==> src/rtl/burst_seq_pkg.sv <==
// burst_seq_pkg: shared FSM state type, generator period codes and the
// cfg_data field layout used by burst_seq_ctrl and its sub-module.
package burst_seq_pkg;

  // Scheduler states.
  typedef enum logic [2:0] {
    ST_IDLE,
    ST_SELECT,
    ST_SETTLE,
    ST_RUN,
    ST_NEXT,
    ST_FINISH
  } state_e;

  // Burst generator period codes; P_OFF parks the generator.
  typedef enum logic [2:0] {
    P_OFF   = 3'd0,
    P_CODE1 = 3'd1,
    P_CODE2 = 3'd2,
    P_CODE3 = 3'd3,
    P_CODE4 = 3'd4,
    P_CODE5 = 3'd5,
    P_CODE6 = 3'd6,
    P_TEST  = 3'd7
  } period_e;

  // cfg_data layout, relative to the burst count width:
  //   [cnt_w-1:0]       burst count
  //   [cnt_w+2:cnt_w]   period code
  //   [cnt_w+3]         slot enable
  localparam int CFG_CODE_OFS = 0;
  localparam int CFG_EN_OFS   = 3;

  function automatic int cfg_code_lsb(input int cnt_w);
    return cnt_w + CFG_CODE_OFS;
  endfunction

  function automatic int cfg_en_pos(input int cnt_w);
    return cnt_w + CFG_EN_OFS;
  endfunction

endpackage

==> src/rtl/burst_edge_wdog.sv <==
// burst_edge_wdog: rising-edge detector on the generator sync, per-channel
// edge counter and stall watchdog. Counters are held at zero outside RUN so
// every channel starts with a clean count and a fresh timeout window.
module burst_edge_wdog
  import burst_seq_pkg::*;
#(
  parameter int CNT_W       = 16,
  parameter int TIMEOUT_CYC = 5000000
) (
  input  logic             clk_100,
  input  logic             reset_n,
  input  logic             syn_i,
  input  logic             run_i,
  input  logic [CNT_W-1:0] target_i,
  output logic             edge_o,
  output logic             count_hit_o,
  output logic             timeout_o
);

  localparam int WD_W = (TIMEOUT_CYC > 1) ? $clog2(TIMEOUT_CYC) : 1;

  logic             syn_d_q;
  logic [CNT_W-1:0] cnt_q, cnt_d;
  logic [WD_W-1:0]  wdog_q, wdog_d;

  assign edge_o = syn_i & ~syn_d_q;

  // Final edge of the channel: the edge that brings the count to target.
  assign count_hit_o = run_i & edge_o & ((cnt_q + CNT_W'(1)) == target_i);

  // Raw watchdog expiry; the caller lets a coincident edge win.
  assign timeout_o = run_i & (wdog_q == WD_W'(TIMEOUT_CYC - 1));

  // Next edge count and watchdog value.
  always_comb begin
    // NOTE: every combinational output gets a default first so no path
    // through the block leaves it unassigned and infers a latch.
    cnt_d  = cnt_q;
    wdog_d = wdog_q;
    if (!run_i) begin
      cnt_d  = '0;
      wdog_d = '0;
    end else if (edge_o) begin
      cnt_d  = cnt_q + CNT_W'(1);
      wdog_d = '0;
    end else begin
      wdog_d = wdog_q + WD_W'(1);
    end
  end

  // Sync delay flop plus counter registers.
  always_ff @(posedge clk_100 or negedge reset_n) begin
    // NOTE: state is updated with non-blocking assignments so every flop
    // samples pre-edge values regardless of statement order.
    if (!reset_n) begin
      syn_d_q <= 1'b0;
      cnt_q   <= '0;
      wdog_q  <= '0;
    end else begin
      syn_d_q <= syn_i;
      cnt_q   <= cnt_d;
      wdog_q  <= wdog_d;
    end
  end

endmodule

==> src/rtl/burst_seq_ctrl.sv <==
// burst_seq_ctrl: scheduler in front of the burst sync generator. Walks the
// enabled channel slots, parks the generator during a settle gap after each
// mux switch, runs the slot's period code for its burst count and skips a
// channel whose generator stalls.
// Build option: define BURST_SEQ_LOOP_EN to repeat the slot list until stop.
module burst_seq_ctrl
  import burst_seq_pkg::*;
#(
  parameter int NUM_CH      = 4,
  parameter int CNT_W       = 16,
  parameter int SETTLE_CYC  = 100000,
  parameter int TIMEOUT_CYC = 5000000
) (
  input  logic             clk_100,
  input  logic             reset_n,
  input  logic             cfg_wr,
  input  logic [2:0]       cfg_addr,
  input  logic [CNT_W+3:0] cfg_data,
  input  logic             start,
  input  logic             stop,
  input  logic             burst_syn,
  output logic [2:0]       burst_period,
  output logic [2:0]       chan_sel,
  output logic             busy,
  output logic             done,
  output logic             seq_err,
  output logic             cfg_rej
);

  localparam int         EN_POS   = cfg_en_pos(CNT_W);
  localparam int         CODE_LSB = cfg_code_lsb(CNT_W);
  localparam int         ST_W     = (SETTLE_CYC > 1) ? $clog2(SETTLE_CYC) : 1;
  localparam logic [2:0] LAST_IDX = 3'(NUM_CH - 1);

  // Channel slot table.
  logic [NUM_CH-1:0] slot_en_q;
  period_e           slot_code_q [NUM_CH];
  logic [CNT_W-1:0]  slot_cnt_q  [NUM_CH];

  // Scheduler registers.
  state_e     state_q, state_d;
  logic [2:0] idx_q, idx_d;
  logic [2:0] chan_sel_q, chan_sel_d;
  period_e    period_q, period_d;
  logic       busy_q, busy_d;
  logic       done_q, done_d;
  logic       seq_err_q, seq_err_d;
  logic       cfg_rej_q, cfg_rej_d;
  logic [ST_W-1:0] settle_q, settle_d;
`ifdef BURST_SEQ_LOOP_EN
  logic       pass_hit_q, pass_hit_d;
`endif

  // Selected slot fields and edge/watchdog status.
  logic             sel_en;
  period_e          sel_code;
  logic [CNT_W-1:0] sel_cnt;
  logic             sel_elig;
  logic             syn_edge, count_hit, wdog_expired;

  // Slot table writes, accepted only while idle.
  always_ff @(posedge clk_100 or negedge reset_n) begin
    // NOTE: the slot table is small and must read as disabled after reset,
    // so it is reset like any other register rather than left as RAM.
    if (!reset_n) begin
      slot_en_q <= '0;
      for (int i = 0; i < NUM_CH; i++) begin
        slot_code_q[i] <= P_OFF;
        slot_cnt_q[i]  <= '0;
      end
    end else if (cfg_wr && state_q == ST_IDLE) begin
      for (int i = 0; i < NUM_CH; i++) begin
        if (cfg_addr == 3'(i)) begin
          slot_en_q[i]   <= cfg_data[EN_POS];
          slot_code_q[i] <= period_e'(cfg_data[CODE_LSB +: 3]);
          slot_cnt_q[i]  <= cfg_data[CNT_W-1:0];
        end
      end
    end
  end

  // Read mux for the slot addressed by idx_q.
  always_comb begin
    sel_en   = 1'b0;
    sel_code = P_OFF;
    sel_cnt  = '0;
    for (int i = 0; i < NUM_CH; i++) begin
      if (idx_q == 3'(i)) begin
        sel_en   = slot_en_q[i];
        sel_code = slot_code_q[i];
        sel_cnt  = slot_cnt_q[i];
      end
    end
  end

  assign sel_elig = sel_en && (sel_code != P_OFF) && (sel_cnt != '0);

  burst_edge_wdog #(
    .CNT_W       (CNT_W),
    .TIMEOUT_CYC (TIMEOUT_CYC)
  ) u_edge_wdog (
    .clk_100     (clk_100),
    .reset_n     (reset_n),
    .syn_i       (burst_syn),
    .run_i       (state_q == ST_RUN),
    .target_i    (sel_cnt),
    .edge_o      (syn_edge),
    .count_hit_o (count_hit),
    .timeout_o   (wdog_expired)
  );

  // Next-state and registered-output logic of the scheduler.
  always_comb begin
    state_d    = state_q;
    idx_d      = idx_q;
    chan_sel_d = chan_sel_q;
    period_d   = period_q;
    busy_d     = busy_q;
    done_d     = 1'b0;
    seq_err_d  = 1'b0;
    settle_d   = settle_q;
    cfg_rej_d  = cfg_wr && (state_q != ST_IDLE);
`ifdef BURST_SEQ_LOOP_EN
    pass_hit_d = pass_hit_q;
`endif

    if (stop && state_q != ST_IDLE) begin
      state_d  = ST_IDLE;
      period_d = P_OFF;
      busy_d   = 1'b0;
    end else begin
      case (state_q)
        ST_IDLE: begin
          period_d = P_OFF;
          if (start && !stop) begin
            state_d = ST_SELECT;
            idx_d   = '0;
            busy_d  = 1'b1;
`ifdef BURST_SEQ_LOOP_EN
            pass_hit_d = 1'b0;
`endif
          end
        end

        ST_SELECT: begin
          if (sel_elig) begin
            chan_sel_d = idx_q;
            settle_d   = '0;
            state_d    = ST_SETTLE;
`ifdef BURST_SEQ_LOOP_EN
            pass_hit_d = 1'b1;
`endif
          end else if (idx_q == LAST_IDX) begin
`ifdef BURST_SEQ_LOOP_EN
            if (pass_hit_q) begin
              done_d     = 1'b1;
              idx_d      = '0;
              pass_hit_d = 1'b0;
            end else begin
              state_d = ST_FINISH;
            end
`else
            state_d = ST_FINISH;
`endif
          end else begin
            idx_d = idx_q + 3'd1;
          end
        end

        ST_SETTLE: begin
          period_d = P_OFF;
          if (settle_q == ST_W'(SETTLE_CYC - 1)) begin
            period_d = sel_code;
            state_d  = ST_RUN;
          end else begin
            settle_d = settle_q + ST_W'(1);
          end
        end

        ST_RUN: begin
          // A final edge coinciding with expiry counts as a normal finish.
          if (count_hit) begin
            period_d = P_OFF;
            state_d  = ST_NEXT;
          end else if (wdog_expired && !syn_edge) begin
            seq_err_d = 1'b1;
            period_d  = P_OFF;
            state_d   = ST_NEXT;
          end
        end

        ST_NEXT: begin
          if (idx_q == LAST_IDX) begin
`ifdef BURST_SEQ_LOOP_EN
            if (pass_hit_q) begin
              done_d     = 1'b1;
              idx_d      = '0;
              pass_hit_d = 1'b0;
              state_d    = ST_SELECT;
            end else begin
              state_d = ST_FINISH;
            end
`else
            state_d = ST_FINISH;
`endif
          end else begin
            idx_d   = idx_q + 3'd1;
            state_d = ST_SELECT;
          end
        end

        ST_FINISH: begin
          done_d  = 1'b1;
          busy_d  = 1'b0;
          state_d = ST_IDLE;
        end

        default: begin
          period_d = P_OFF;
          busy_d   = 1'b0;
          state_d  = ST_IDLE;
        end
      endcase
    end
  end

  // State and output registers.
  always_ff @(posedge clk_100 or negedge reset_n) begin
    if (!reset_n) begin
      state_q    <= ST_IDLE;
      idx_q      <= '0;
      chan_sel_q <= '0;
      period_q   <= P_OFF;
      busy_q     <= 1'b0;
      done_q     <= 1'b0;
      seq_err_q  <= 1'b0;
      cfg_rej_q  <= 1'b0;
      settle_q   <= '0;
`ifdef BURST_SEQ_LOOP_EN
      pass_hit_q <= 1'b0;
`endif
    end else begin
      state_q    <= state_d;
      idx_q      <= idx_d;
      chan_sel_q <= chan_sel_d;
      period_q   <= period_d;
      busy_q     <= busy_d;
      done_q     <= done_d;
      seq_err_q  <= seq_err_d;
      cfg_rej_q  <= cfg_rej_d;
      settle_q   <= settle_d;
`ifdef BURST_SEQ_LOOP_EN
      pass_hit_q <= pass_hit_d;
`endif
    end
  end

  assign burst_period = period_q;
  assign chan_sel     = chan_sel_q;
  assign busy         = busy_q;
  assign done         = done_q;
  assign seq_err      = seq_err_q;
  assign cfg_rej      = cfg_rej_q;

endmodule

==> config.mk <==
export PLATFORM = asap7
export DESIGN_NAME = burst_seq_ctrl
export DESIGN_NICKNAME = d
export VERILOG_FILES = /design/src/rtl/burst_seq_pkg.sv /design/src/rtl/burst_edge_wdog.sv /design/src/rtl/burst_seq_ctrl.sv
export SDC_FILE = /design/constraint.sdc
export NUM_CORES = 1
export LEC_CHECK = 0
export BUFFER_PORTS_ARGS = -buffer_cell BUFx2_ASAP7_75t_R
export CAP_MARGIN = 20
export CORE_MARGIN = 0.75
export CORE_UTILIZATION = 65
export CORNER = TC
export CTS_BUF_LIST = BUFx2_ASAP7_75t_R BUFx4_ASAP7_75t_R BUFx8_ASAP7_75t_R
export DETAILED_ROUTE_END_ITERATION = 7
export PLACE_DENSITY = 0.85
export SYNTH_ARGS = -nofsm -noshare
export SYNTH_HDL_FRONTEND = slang
export SYNTH_SLANG_ARGS = --single-unit
==> constraint.sdc <==
# times in ps, capacitances in fF
create_clock -name clk_100 -period 885 [get_ports clk_100]
set_clock_uncertainty 5 [all_clocks]
set_input_delay 44.25 -clock clk_100 [delete_from_list [all_inputs] [get_ports clk_100]]
set_output_delay 44.25 -clock clk_100 [all_outputs]
set_load 0.5 [all_outputs]
Word level (Yosys, flattened, before mapping)
Cells that the tools add are included.
W data, S select, Z words.

operators by class
  $add $sub $neg = 4
  equality and inequality tests = 25
  multiplexer cells = 46
  bitwise logic cells = 6
  reductions and logical operators = 29

operator list
  kind                     number
  $mux W16                 6
  $mux W3                  19
  $mux W23                 2
  $mux W17                 2
  $pmux W17 S2             1
  $add A23 B1 Y23 const B  1
  $eq A23 B23 Y1 const B   1
  $eq A3 B2 Y1 const B     6
  $pmux W3 S3              2
  $add A17 B1 Y17 const B  1
  $eq A17 B17 Y1 const B   1
  $add A16 B1 Y16 const B  1
  $eq A16 B16 Y1           1
  $reduce_bool A16 Y1      1
  $pmux W3 S5              1
  $mux W1                  12
  $reduce_and A2 Y1        6
  $reduce_and A4 Y1        3
  $eq A3 B1 Y1 const B     3
  $logic_not A3 Y1         3
  $reduce_bool A3 Y1       3
  $ne A2 B2 Y1 const B     4
  $ne A4 B4 Y1 const B     2
  $logic_and A1 B1 Y1      7
  13 further kinds         21

word-level totals
  bits in registers = 153
  output and inout bits = 10
  word-level logic and storage cells = 134

Logic depth before layout (Yosys ltp)
Gate-level depths: netlist of the first run.

  depth after elaboration = 11
  gate-level depth with buffers = 14

Modules after synthesis
A second synthesis of the first run with hierarchy kept.

second synthesis, totals
  cells, all modules = 861
  area total of the unflattened synthesis = 124.746 um^2

modules (own cells, without submodules)
  module           times used  cells an instance  area each (um^2)
  burst_seq_ctrl   1           623                89.025
  burst_edge_wdog  1           238                35.721

Least setup slack after synthesis of the first run
OpenSTA, ideal clock, no wires.

  path kind = flip-flop to flip-flop
  from = register u_edge_wdog.wdog_q[0]
  to = register u_edge_wdog.wdog_q[21]
  library setup time = 18.8 ps
  arrival time = 449.9 ps
  setup slack = 411.3 ps
  stages on the path, launching flop included = 10
  path buffers = 0
  period minus slack after synthesis = 473.7 ps
  path through = DFFASRHQNx1 -> OR5x1 -> OR4x1 -> OR4x1 -> OR3x1 -> OR2x2 -> OR3x1 -> OR3x1 -> XOR2x2 -> AND2x2

between the ends
  longest elaborated chain between the ends = 3

ends and longest elaborated chain
  what                              line                   source
  start: declaration                burst_edge_wdog.sv:24  logic [WD_W-1:0] wdog_q, wdog_d;
  start signal: assignment          burst_edge_wdog.sv:62  wdog_q <= wdog_d;
  $add A23 B1 Y23                   burst_edge_wdog.sv:47  wdog_d = wdog_q + WD_W'(1);
  $mux W23                          burst_edge_wdog.sv:43  end else if (edge_o) begin
  $mux W23                          burst_edge_wdog.sv:40  if (!run_i) begin
  named net u_edge_wdog.wdog_d[21]  burst_edge_wdog.sv:24

The timed path passes the listed nets, and every way through them passes these cells.
A chain may end at the register's enable or synchronous reset.

Worst setup path in the final report of the first run
  from = register idx_q[0]
  to = register settle_q[16]

between the ends
  longest elaborated chain between the ends = 10
  elaborated cells between the ends (all ways) = 22
  those cells by class = eq/ne (4); mux (12); reduce/logical (6)

ends and longest elaborated chain
  what                                                              line                   source
  start: declaration                                                burst_seq_ctrl.sv:42   logic [2:0] idx_q, idx_d;
  start signal: assignment                                          burst_seq_ctrl.sv:244  idx_q <= idx_d;
  parallel branches: the longest is 7 deep, another holds $mux W16  n/a
  $logic_and A1 B1 Y1 (*)                                           burst_seq_ctrl.sv:96   assign sel_elig = sel_en && (sel_code != P_OFF) && (sel_cnt != '0);
  $ne A2 B2 Y1 (no line) (*)                                        n/a
  $reduce_and A4 Y1 (no line) (*)                                   n/a
  end signal: assignment                                            burst_seq_ctrl.sv:251  settle_q <= settle_d;
  end: declaration                                                  burst_seq_ctrl.sv:49   logic [ST_W-1:0] settle_q, settle_d;

Mark *: on every way between the ends.

==> results of run 1 <==
## layout make-up
cell class,count,area [um^2],area share [%]
tap,100,2.92,2.08
clock buffer,17,2.90,2.07
clock inverter,14,1.62,1.15
timing repair buffer,96,7.12,5.07
multi-input combinational,578,58.7,41.9
inverter,53,2.38,1.69
tie,153,6.69,4.77
sequential,153,58.0,41.3
## final timing paths
kind                                          startpoint  slack (ps)                          endpoint
worst max-delay path                idx_q[0]$_DFFE_PN0P_         285          settle_q[16]$_DFFE_PN0P_
worst min-delay path                             reset_n         0.2        slot_code_q[1]$_DFFE_PN0P_
worst max register to register      idx_q[0]$_DFFE_PN0P_         285          settle_q[16]$_DFFE_PN0P_
worst min register to register  settle_q[15]$_DFFE_PN0P_          58          settle_q[15]$_DFFE_PN0P_
max in group asynchronous                        reset_n         696  u_edge_wdog.wdog_q[22]$_DFF_PN0_
min in group clk_100                         cfg_data[8]           4         slot_cnt_q[8]$_DFFE_PN0P_
## timing repair
| item | CTS | global route |
|---|---|---|
| hold buffers | 36 | 16 |
| endpoints found under the setup margin | 0 | 0 |
| setup buffers | 0 | 0 |
| endpoints found under the hold margin | 93 | 45 |
## synthesized netlist by cell type (2+ instances only)
master	count	share of area [%]
OR5x1	7	0.67
AND3x1	33	2.4
INVx3	2	0.12
OA211x2	29	2.8
AO21x1	49	3.5
AND2x2	40	2.9
BUFx6f	2	0.24
NOR3x1	2	0.26
OAI21x1	27	2.6
NAND3x1	2	0.26
NAND2x1	120	8.6
OR2x2	24	1.7
AO32x1	6	0.57
OA21x2	72	6.0
AO221x1	2	0.24
AO22x1	3	0.32
OR4x1	17	1.4
INVx1	51	1.8
NOR2x1	32	2.3
XNOR2x2	16	2.1
OR3x1	40	2.9
DFFASRHQNx1	153	47
BUFx3	6	0.43
AOI21x1	14	1.3
OAI22x1	9	1.1
AND4x1	6	0.50
XOR2x2	15	2.0
OA31x2	2	0.36
BUFx2	37	2.2
AO33x2	2	0.24
## power by group through the flow
stage | Sequential [mW] | Clock (mW) | Combinational (mW)
6_report | 0.311 | 0.152 | 0.378
3_5_place_dp | 0.314 | 0 | 0.371
2_1_floorplan | 0.299 | 0 | 0.349
4_1_cts | 0.310 | 0.152 | 0.375
3_3_place_gp | 0.314 | 0 | 0.367
5_1_grt | 0.314 | 0.159 | 0.395
## cell usage in the layout (no fill, tap or decap), types with 7 or more instances in the layout
master / synthesis / layout
AND2x2: 40 / 40
AND3x1: 33 / 33
AO21x1: 49 / 49
AOI21x1: 14 / 14
BUFx2: 37 / 89
BUFx8: 0 / 16
DFFASRHQNx1: 153 / 153
INVx1: 51 / 51
NAND2x1: 120 / 120
NOR2x1: 32 / 32
OA211x2: 29 / 29
OA21x2: 72 / 72
OAI21x1: 27 / 27
OAI22x1: 9 / 9
OR2x2: 24 / 24
OR3x1: 40 / 40
OR4x1: 17 / 17
OR5x1: 7 / 7
TIEHIx1: 1 / 153
XNOR2x2: 16 / 16
XOR2x2: 15 / 15
## registers in the layout, indices dropped and copies added, names as in the netlist, 3 cells and up
register and cells:
slot_cnt_q 64, u_edge_wdog.wdog_q 23, settle_q 17, u_edge_wdog.cnt_q 16
slot_code_q 12, slot_en_q 4, burst_period 3, chan_sel 3
idx_q 3, state_q 3
## per-layer routing
metal,track usage [%],up-vias
M1,-,3132
M2,28.8,4624
M3,24.7,555
M4,2.54,50
M5,2.91,0
M6,0,0
M7,0,-
## logic make-up after synthesis
kind of cell / count (synthesis) / synth area share [%]
flip-flops: 153 / 47.3
buffers and inverters: 98 / 4.80
AND/OR/NAND/NOR: 325 / 23.9
adder cells (fa/ha/maj): 1 / 0.107
XOR/XNOR: 32 / 4.20
other: 1 / 0.0357
AO/OA/AOI/OAI: 220 / 19.7
==> flow_summary.ini, run 1 <==
[route]
drt_first_pass_iters = 4
dr.first_iter.drc_count = 288
wl_m4_um = 217
detail-route-antenna-nets = 0
routed_wirelength_mm = 2.18
drc = 0
m2_length_um = 780
wl_m3_mm = 1.14
wire_per_inst_um = 1.87
vias_per_cell = 7.18
via_count = 8361
highest_layer = M5

[placement]
dp.cells = 1081
dp_worst_setup_slack_ps = 295
dp.final_hpwl_mm = 1.47
gp_congestion = 0.565
place_area_um2 = 132
io_buffers = 38

[timing]
tightest_slew_ps = 241
fin_ws_ps = 285
fin_crit_ps = 600
fin_setup_tns_ps = 0
slew_headroom_pct = 24.8
rsz0062_at_grt = false
final-hold-violation-count = 0
slew_viol_final = 0
fmax_mhz = 1670
hold_slack_ps = 0.221
period_share_pct = 67.8
setup_violations = 0

[power_and_ir_drop]
switchingPower_mw = 0.315
power.total_mw = 0.840
seqPwrFrac_pct = 37.0
ir_drop_uv = 2340
swShare_pct = 37.5
clkPwrFrac_pct = 18.1
internal_power_mw = 0.525
p_comb_share_pct = 45.0
leakage_nw = 94.6
power_density_mw_per_mm2 = 5980

[worst_setup_path]
required_ps = 940
slowest_delay_ps = 152
path_cells = INVx3 -> NAND2x1 -> OAI22x1 -> OR4x1 -> OR5x1 -> OA31x2 -> NAND3x1 -> AND5x1 -> AO21x1
worst-path-stages = 9
crit_family = simple AND/OR/NAND/NOR gates
crit_slowest_cell = DFFASRHQNx1
reg2reg_depth = 9
crit_buf_inv = 1
worstSetupPathType = reg2reg
path_max_fanout = 26
arrival_ps = 655
endpoint_kind = flip-flop
cp-start-kind = flip-flop

[die]
io_pins = 39
start_util_pct = 66.3
die_h_um = 15.2
chipWidth_um = 15.2
coreArea_um2 = 185
dieArea_um2 = 232
fp-row-count = 50

[run_status]
outcome = complete, no violations

[logic_synthesis]
synth.distinct_cells = 40
avgSynthCellArea_um2 = 0.148
ys.flop_type = DFFASRHQNx1
yosys_register_bits = 153
yosysWarnings = 1
syn_inst = 830
synth-seq-area-share_pct = 47.3
async_flop_share_pct = 100
netlist_area_um2 = 123

[clock_network]
cts_buffers = 17
insertion_delay_ps = 81
cts_tree = built
ctsResizeCount = 0
root_buffer = BUFx4
clk_pin_slew_worst_paths_ps = 20
h-tree-depth = 4
clockBufferDepth = 2
cts.sinks = 153

[grt]
grt_pass1_wl_mm = 3.60
grt_max_degree = 86
grt_use_total_pct = 12.0
grt-ovfl-total = 0
grt_pass1_vias = 7546

[finish]
antenna_cells = 0
drive_gt1_share_pct = 31.4
fillers = 949
final_cells = 1164
post-route-util_pct = 75.8
stdcell_area_um2 = 140
layout.nets = 1081
area_growth_pct = 14.4

[run]
cap_violations = 0

[min_path]
hold_path.class = in2async
No activity file was read; power rests on OpenSTA's default activity.
==> run 2: changes to the inputs <==
CORE_UTILIZATION = 57   (was 65)
PLACE_DENSITY = 0.8   (was 0.85)
clock period = 520 ps   (was 885 ps; I/O delays follow)
==> run 2 against run 1 <==
Final area increased by 4.2%. Sequential power rose by 68%. Count of clock-buffer cells in the layout is the same. Critical endpoint is now settle_q[3]$_DFFE_PN0P_. Largest cell class unchanged.
==> flow_summary.ini, run 2 (synthesis results as in run 1) <==
[worst_setup_path]
path_cells = BUFx6f -> OR2x2 -> OAI21x1 -> AO32x1 -> OR4x1 -> OR5x1 -> OA31x2 -> NAND3x1 -> BUFx3 -> OA211x2
path_max_fanout = 44
crit_family = simple AND/OR/NAND/NOR gates
endpoint_kind = flip-flop
crit_buf_inv = 2
required_ps = 575
arrival_ps = 535
worstSetupPathType = reg2reg
crit_slowest_cell = DFFASRHQNx1
cp-start-kind = flip-flop
slowest_delay_ps = 70

[route]
wire_per_inst_um = 1.88
wl_m3_mm = 1.19
wl_m4_um = 194
dr.first_iter.drc_count = 224
detail-route-antenna-nets = 0
via_count = 8661
routed_wirelength_mm = 2.32
drc = 0
vias_per_cell = 7.02
m2_length_um = 888
drt_first_pass_iters = 4

[finish]
multi_input_area_um2 = 58.7
fillers = 1085
regArea_um2 = 58.0
post-route-util_pct = 68.5
mostFrequentLayoutCells = DFFASRHQNx1, TIEHIx1, BUFx2
antenna_cells = 0
area_growth_pct = 19.2
top_register = slot_cnt_q
layout.nets = 1142
top_regs = slot_cnt_q x64, u_edge_wdog.wdog_q x23, settle_q x17
largest_reg_flops = 64
drive_gt1_share_pct = 35.2

[die]
io_pins = 39
fp-row-count = 54
chipWidth_um = 16.2
die_h_um = 16.2
coreArea_um2 = 213
dieArea_um2 = 261
start_util_pct = 57.5

[grt]
grt_max_degree = 45
grt_pass1_wl_mm = 3.79
grt_use_total_pct = 11.0
grt_pass1_vias = 7921
grt-ovfl-total = 0

[placement]
dp_worst_setup_slack_ps = 46.7
dp.final_hpwl_mm = 1.52
gp_congestion = 0.578
io_buffers = 38

[min_path]
hold_path.class = in2reg

[power_and_ir_drop]
ir_drop_uv = 3630
leakage_nw = 101
power_density_mw_per_mm2 = 10200

[timing]
tightest_slew_ps = 178
fin_crit_ps = 481
rsz0062_at_grt = false
fmax_mhz = 2080
setup_violations = 0
fin_ws_ps = 39.4
period_share_pct = 92.4
slew_viol_final = 0
slew_headroom_pct = 44.3
final-hold-violation-count = 0
fin_setup_tns_ps = 0

[clock_network]
root_buffer = BUFx4
insertion_delay_ps = 83
cts.sinks = 153
clk_pin_slew_worst_paths_ps = 20
cts_buffers = 17
h-tree-depth = 4
cts_tree = built
clockBufferDepth = 2

[run_status]
outcome = complete, no violations

[run]
cap_violations = 0
==> run 2: cell types whose count changed in the layout (fill, tap and decap cells not counted), moves of 2 or more <==
cell / previous run / this run
BUFx2: 89 / 136
BUFx3: 6 / 15
BUFx6f: 0 / 5
CKINVDCx6p67: 0 / 2
==> run 2: layout make-up <==
class                           instances  share of cell area [%]
Clock buffer                           17                    1.98
Clock inverter                         15                    1.56
Inverter                               53                    1.63
Multi-Input combinational cell        578                    40.2
Sequential cell                       153                    39.7
Tap cell                              108                    2.15
Tie cell                              153                    4.58
Timing Repair Buffer                  157                    8.25
==> run 2: layer usage <==
layer  up-vias  track usage (%)  part of all wire (%)
M2        4870             26.7                    38
M7           -                0                     0
M1        3256                -                     -
M5           0             2.35                   1.8
M3         488             22.8                    52
M4          47             2.43                   8.4
M6           0                0                     0
==> run 2: per-stage QoR <==
| step | instances | area, um^2 | power, mW | hold WS (ps) |
|---|---|---|---|---|
| finish | 1234 | 146 | 1.49 | 7.83 |
| global route | 1234 | 146 | 1.54 | 5.72 |
| CTS | 1228 | 146 | 1.48 | 0.502 |
| detailed placement | 1103 | 134 | 1.18 | 28.6 |
| global placement | 1103 | 134 | 1.18 | 28.5 |
| floorplan | 982 | 129 | 1.10 | -0.163 |
==> run 2: timing repair <==
action                                 4_1_cts  5_1_grt
endpoints found under the hold margin      167       10
hold buffers                                93        6
gates resized for setup                      0        0
setup buffers                                0        0
==> run 2: worst reg2reg max path: stages, from the launching register on <==
cell	delay, ps
DFFASRHQNx1	70
BUFx6f	39
OR2x2	52
OAI21x1	10
AO32x1	36
OR4x1	40
OR5x1	42
OA31x2	42
NAND3x1	52
BUFx3	38
OA211x2	31
==> run 2: path summary, 6_finish.rpt <==
kind	startpoint	endpoint	slack (ps)	cells past startpoint
max in group asynchronous	reset_n	slot_cnt_q[54]$_DFFE_PN0P_	364	6
hold reg to reg	settle_q[15]$_DFFE_PN0P_	settle_q[15]$_DFFE_PN0P_	58	1
hold / removal	stop	seq_err$_DFF_PN0_	8	4
setup / recovery	idx_q[1]$_DFFE_PN0P_	settle_q[3]$_DFFE_PN0P_	39	10
setup reg to reg	idx_q[1]$_DFFE_PN0P_	settle_q[3]$_DFFE_PN0P_	39	10
min in group asynchronous	reset_n	slot_cnt_q[59]$_DFFE_PN0P_	16	5
==> run 2: power breakdown <==
| part | switching (mW) | total, mW | internal [mW] |
|---|---|---|---|
| Combinational | 0.323 | 0.696 | 0.373 |
| Sequential | 0.0872 | 0.522 | 0.435 |
| Clock | 0.148 | 0.271 | 0.123 |
| Total | 0.558 | 1.49 | 0.931 |
==> run 3: changes to the inputs <==
CTS_BUF_LIST = BUFx8_ASAP7_75t_R   (was BUFx2_ASAP7_75t_R BUFx4_ASAP7_75t_R BUFx8_ASAP7_75t_R)
==> run 3 against run 2 <==
Sequential cell count did not move. Worst setup slack better by 0.081 ps. Count of clock-buffer cells in the layout unchanged. Final cell count fell by 3.8%. Largest cell class unchanged. Highest routed layer unchanged.
==> flow_summary.ini, run 3 (synthesis results as in run 1) <==
[finish]
area_growth_pct = 16.4
top_regs = slot_cnt_q x64, u_edge_wdog.wdog_q x23, settle_q x17
top_register = slot_cnt_q
final_cells = 1187
post-route-util_pct = 66.9
mostFrequentLayoutCells = DFFASRHQNx1, TIEHIx1, NAND2x1
antenna_cells = 0
regArea_um2 = 58.0
layout.nets = 1095
drive_gt1_share_pct = 32.3
largest_reg_flops = 64
multi_input_area_um2 = 58.7
fillers = 1115

[timing]
fin_setup_tns_ps = 0
fmax_mhz = 2080
final-hold-violation-count = 0
slew_viol_final = 0
fin_ws_ps = 39.5
setup_violations = 0
tightest_slew_ps = 260
fin_crit_ps = 481
slew_headroom_pct = 18.7
rsz0062_at_grt = false
period_share_pct = 92.4

[route]
highest_layer = M5
wl_m3_mm = 1.14
wl_m4_um = 194
routed_wirelength_mm = 2.24
drt_first_pass_iters = 4
dr.first_iter.drc_count = 216
m2_length_um = 873
drc = 0
via_count = 8517
detail-route-antenna-nets = 0
wire_per_inst_um = 1.89
vias_per_cell = 7.18

[min_path]
min_from = cfg_data[12]
holdPathStages = 3
hold_path.class = in2reg

[clock_network]
clk_pin_slew_worst_paths_ps = 18
cts_buffers = 17
h-tree-depth = 4
cts.sinks = 153
ctsResizeCount = 0
cts_tree = built
clockBufferDepth = 2
post-cts-setup-buffer-count = 0
root_buffer = BUFx8
insertion_delay_ps = 65

[placement]
dp_worst_setup_slack_ps = 46.7
io_buffers = 38
dp.cells = 1103
gp_congestion = 0.578
dp.final_hpwl_mm = 1.52

[power_and_ir_drop]
power_density_mw_per_mm2 = 10200
leakage_nw = 98.2
seqPwrFrac_pct = 35.7
switchingPower_mw = 0.550
clkPwrFrac_pct = 18.8
p_comb_share_pct = 45.5
swShare_pct = 37.6
ir_drop_uv = 3380
power.total_mw = 1.46
internal_power_mw = 0.912

[worst_setup_path]
startpoint = u_edge_wdog.wdog_q[0]$_DFF_PN0_
path_max_fanout = 5
cp-start-kind = flip-flop
reg2reg_depth = 9
worstSetupPathType = reg2reg
r2r_start = u_edge_wdog.wdog_q[0]$_DFF_PN0_
ff2ff_setup_slack_ps = 39
arrival_ps = 521
endpoint_kind = flip-flop
required_ps = 561

[run_status]
outcome = complete, no violations

[die]
coreArea_um2 = 213
die_h_um = 16.2
start_util_pct = 57.5
dieArea_um2 = 261
fp-row-count = 54
io_pins = 39
chipWidth_um = 16.2

[grt]
grt-ovfl-total = 0
grt_max_degree = 82
grt_pass1_vias = 7583
grt_pass1_wl_mm = 3.69
grt_use_total_pct = 10.7

[run]
cap_violations = 0
==> run 3: final timing paths <==
check,endpoint
worst min-delay path,slot_cnt_q[28]$_DFFE_PN0P_
worst min register to register,settle_q[15]$_DFFE_PN0P_
max in group asynchronous,slot_cnt_q[34]$_DFFE_PN0P_
worst max register to register,u_edge_wdog.wdog_q[21]$_DFF_PN0_
min in group asynchronous,u_edge_wdog.wdog_q[19]$_DFF_PN0_
worst max-delay path,u_edge_wdog.wdog_q[21]$_DFF_PN0_
==> run 3: repair_timing <==
| item | in CTS | in global routing |
|---|---|---|
| hold buffers | 51 | 1 |
| setup endpoints to repair | 0 | 0 |
| endpoints found under the hold margin | 106 | 2 |
==> run 3: layout make-up <==
cell class                      instances  area share [%]
Multi-Input combinational cell        578            41.1
Sequential cell                       153            40.6
Timing Repair Buffer                  110            6.04
Tie cell                              153            4.69
Tap cell                              108            2.20
Clock buffer                           17            2.08
Inverter                               53            1.66
Clock inverter                         15            1.59
==> run 3: stage by stage <==
step	hold slack, ps	cell area [um^2]
finish	3.41	143
floorplan	-0.163	129
CTS	0.202	143
global placement	28.5	134
detailed placement	28.6	134
global route	0.634	143
==> run 3: critical path, cell delays in order, from the launching register on <==
cell and delay (ps):
DFFASRHQNx1 78, OR5x1 68, OR4x1 47, OR4x1 48
OR3x1 43, OR2x2 32, OR3x1 39, OR3x1 44
XOR2x2 39, AND2x2 19
==> run 3: power groups by stage <==
stage / Clock [mW] / Combinational [mW] / Sequential (mW)
2_1_floorplan: 0 / 0.594 / 0.510
3_3_place_gp: 0 / 0.647 / 0.529
3_5_place_dp: 0 / 0.652 / 0.529
4_1_cts: 0.276 / 0.661 / 0.522
5_1_grt: 0.286 / 0.694 / 0.528
6_report: 0.274 / 0.665 / 0.523
==> run 3: layer usage <==
layer	GRT usage, %	vias up
M3	21.6	486
M6	0	0
M7	0	-
M2	26.5	4826
M5	2.40	0
M1	-	3162
M4	2.40	43
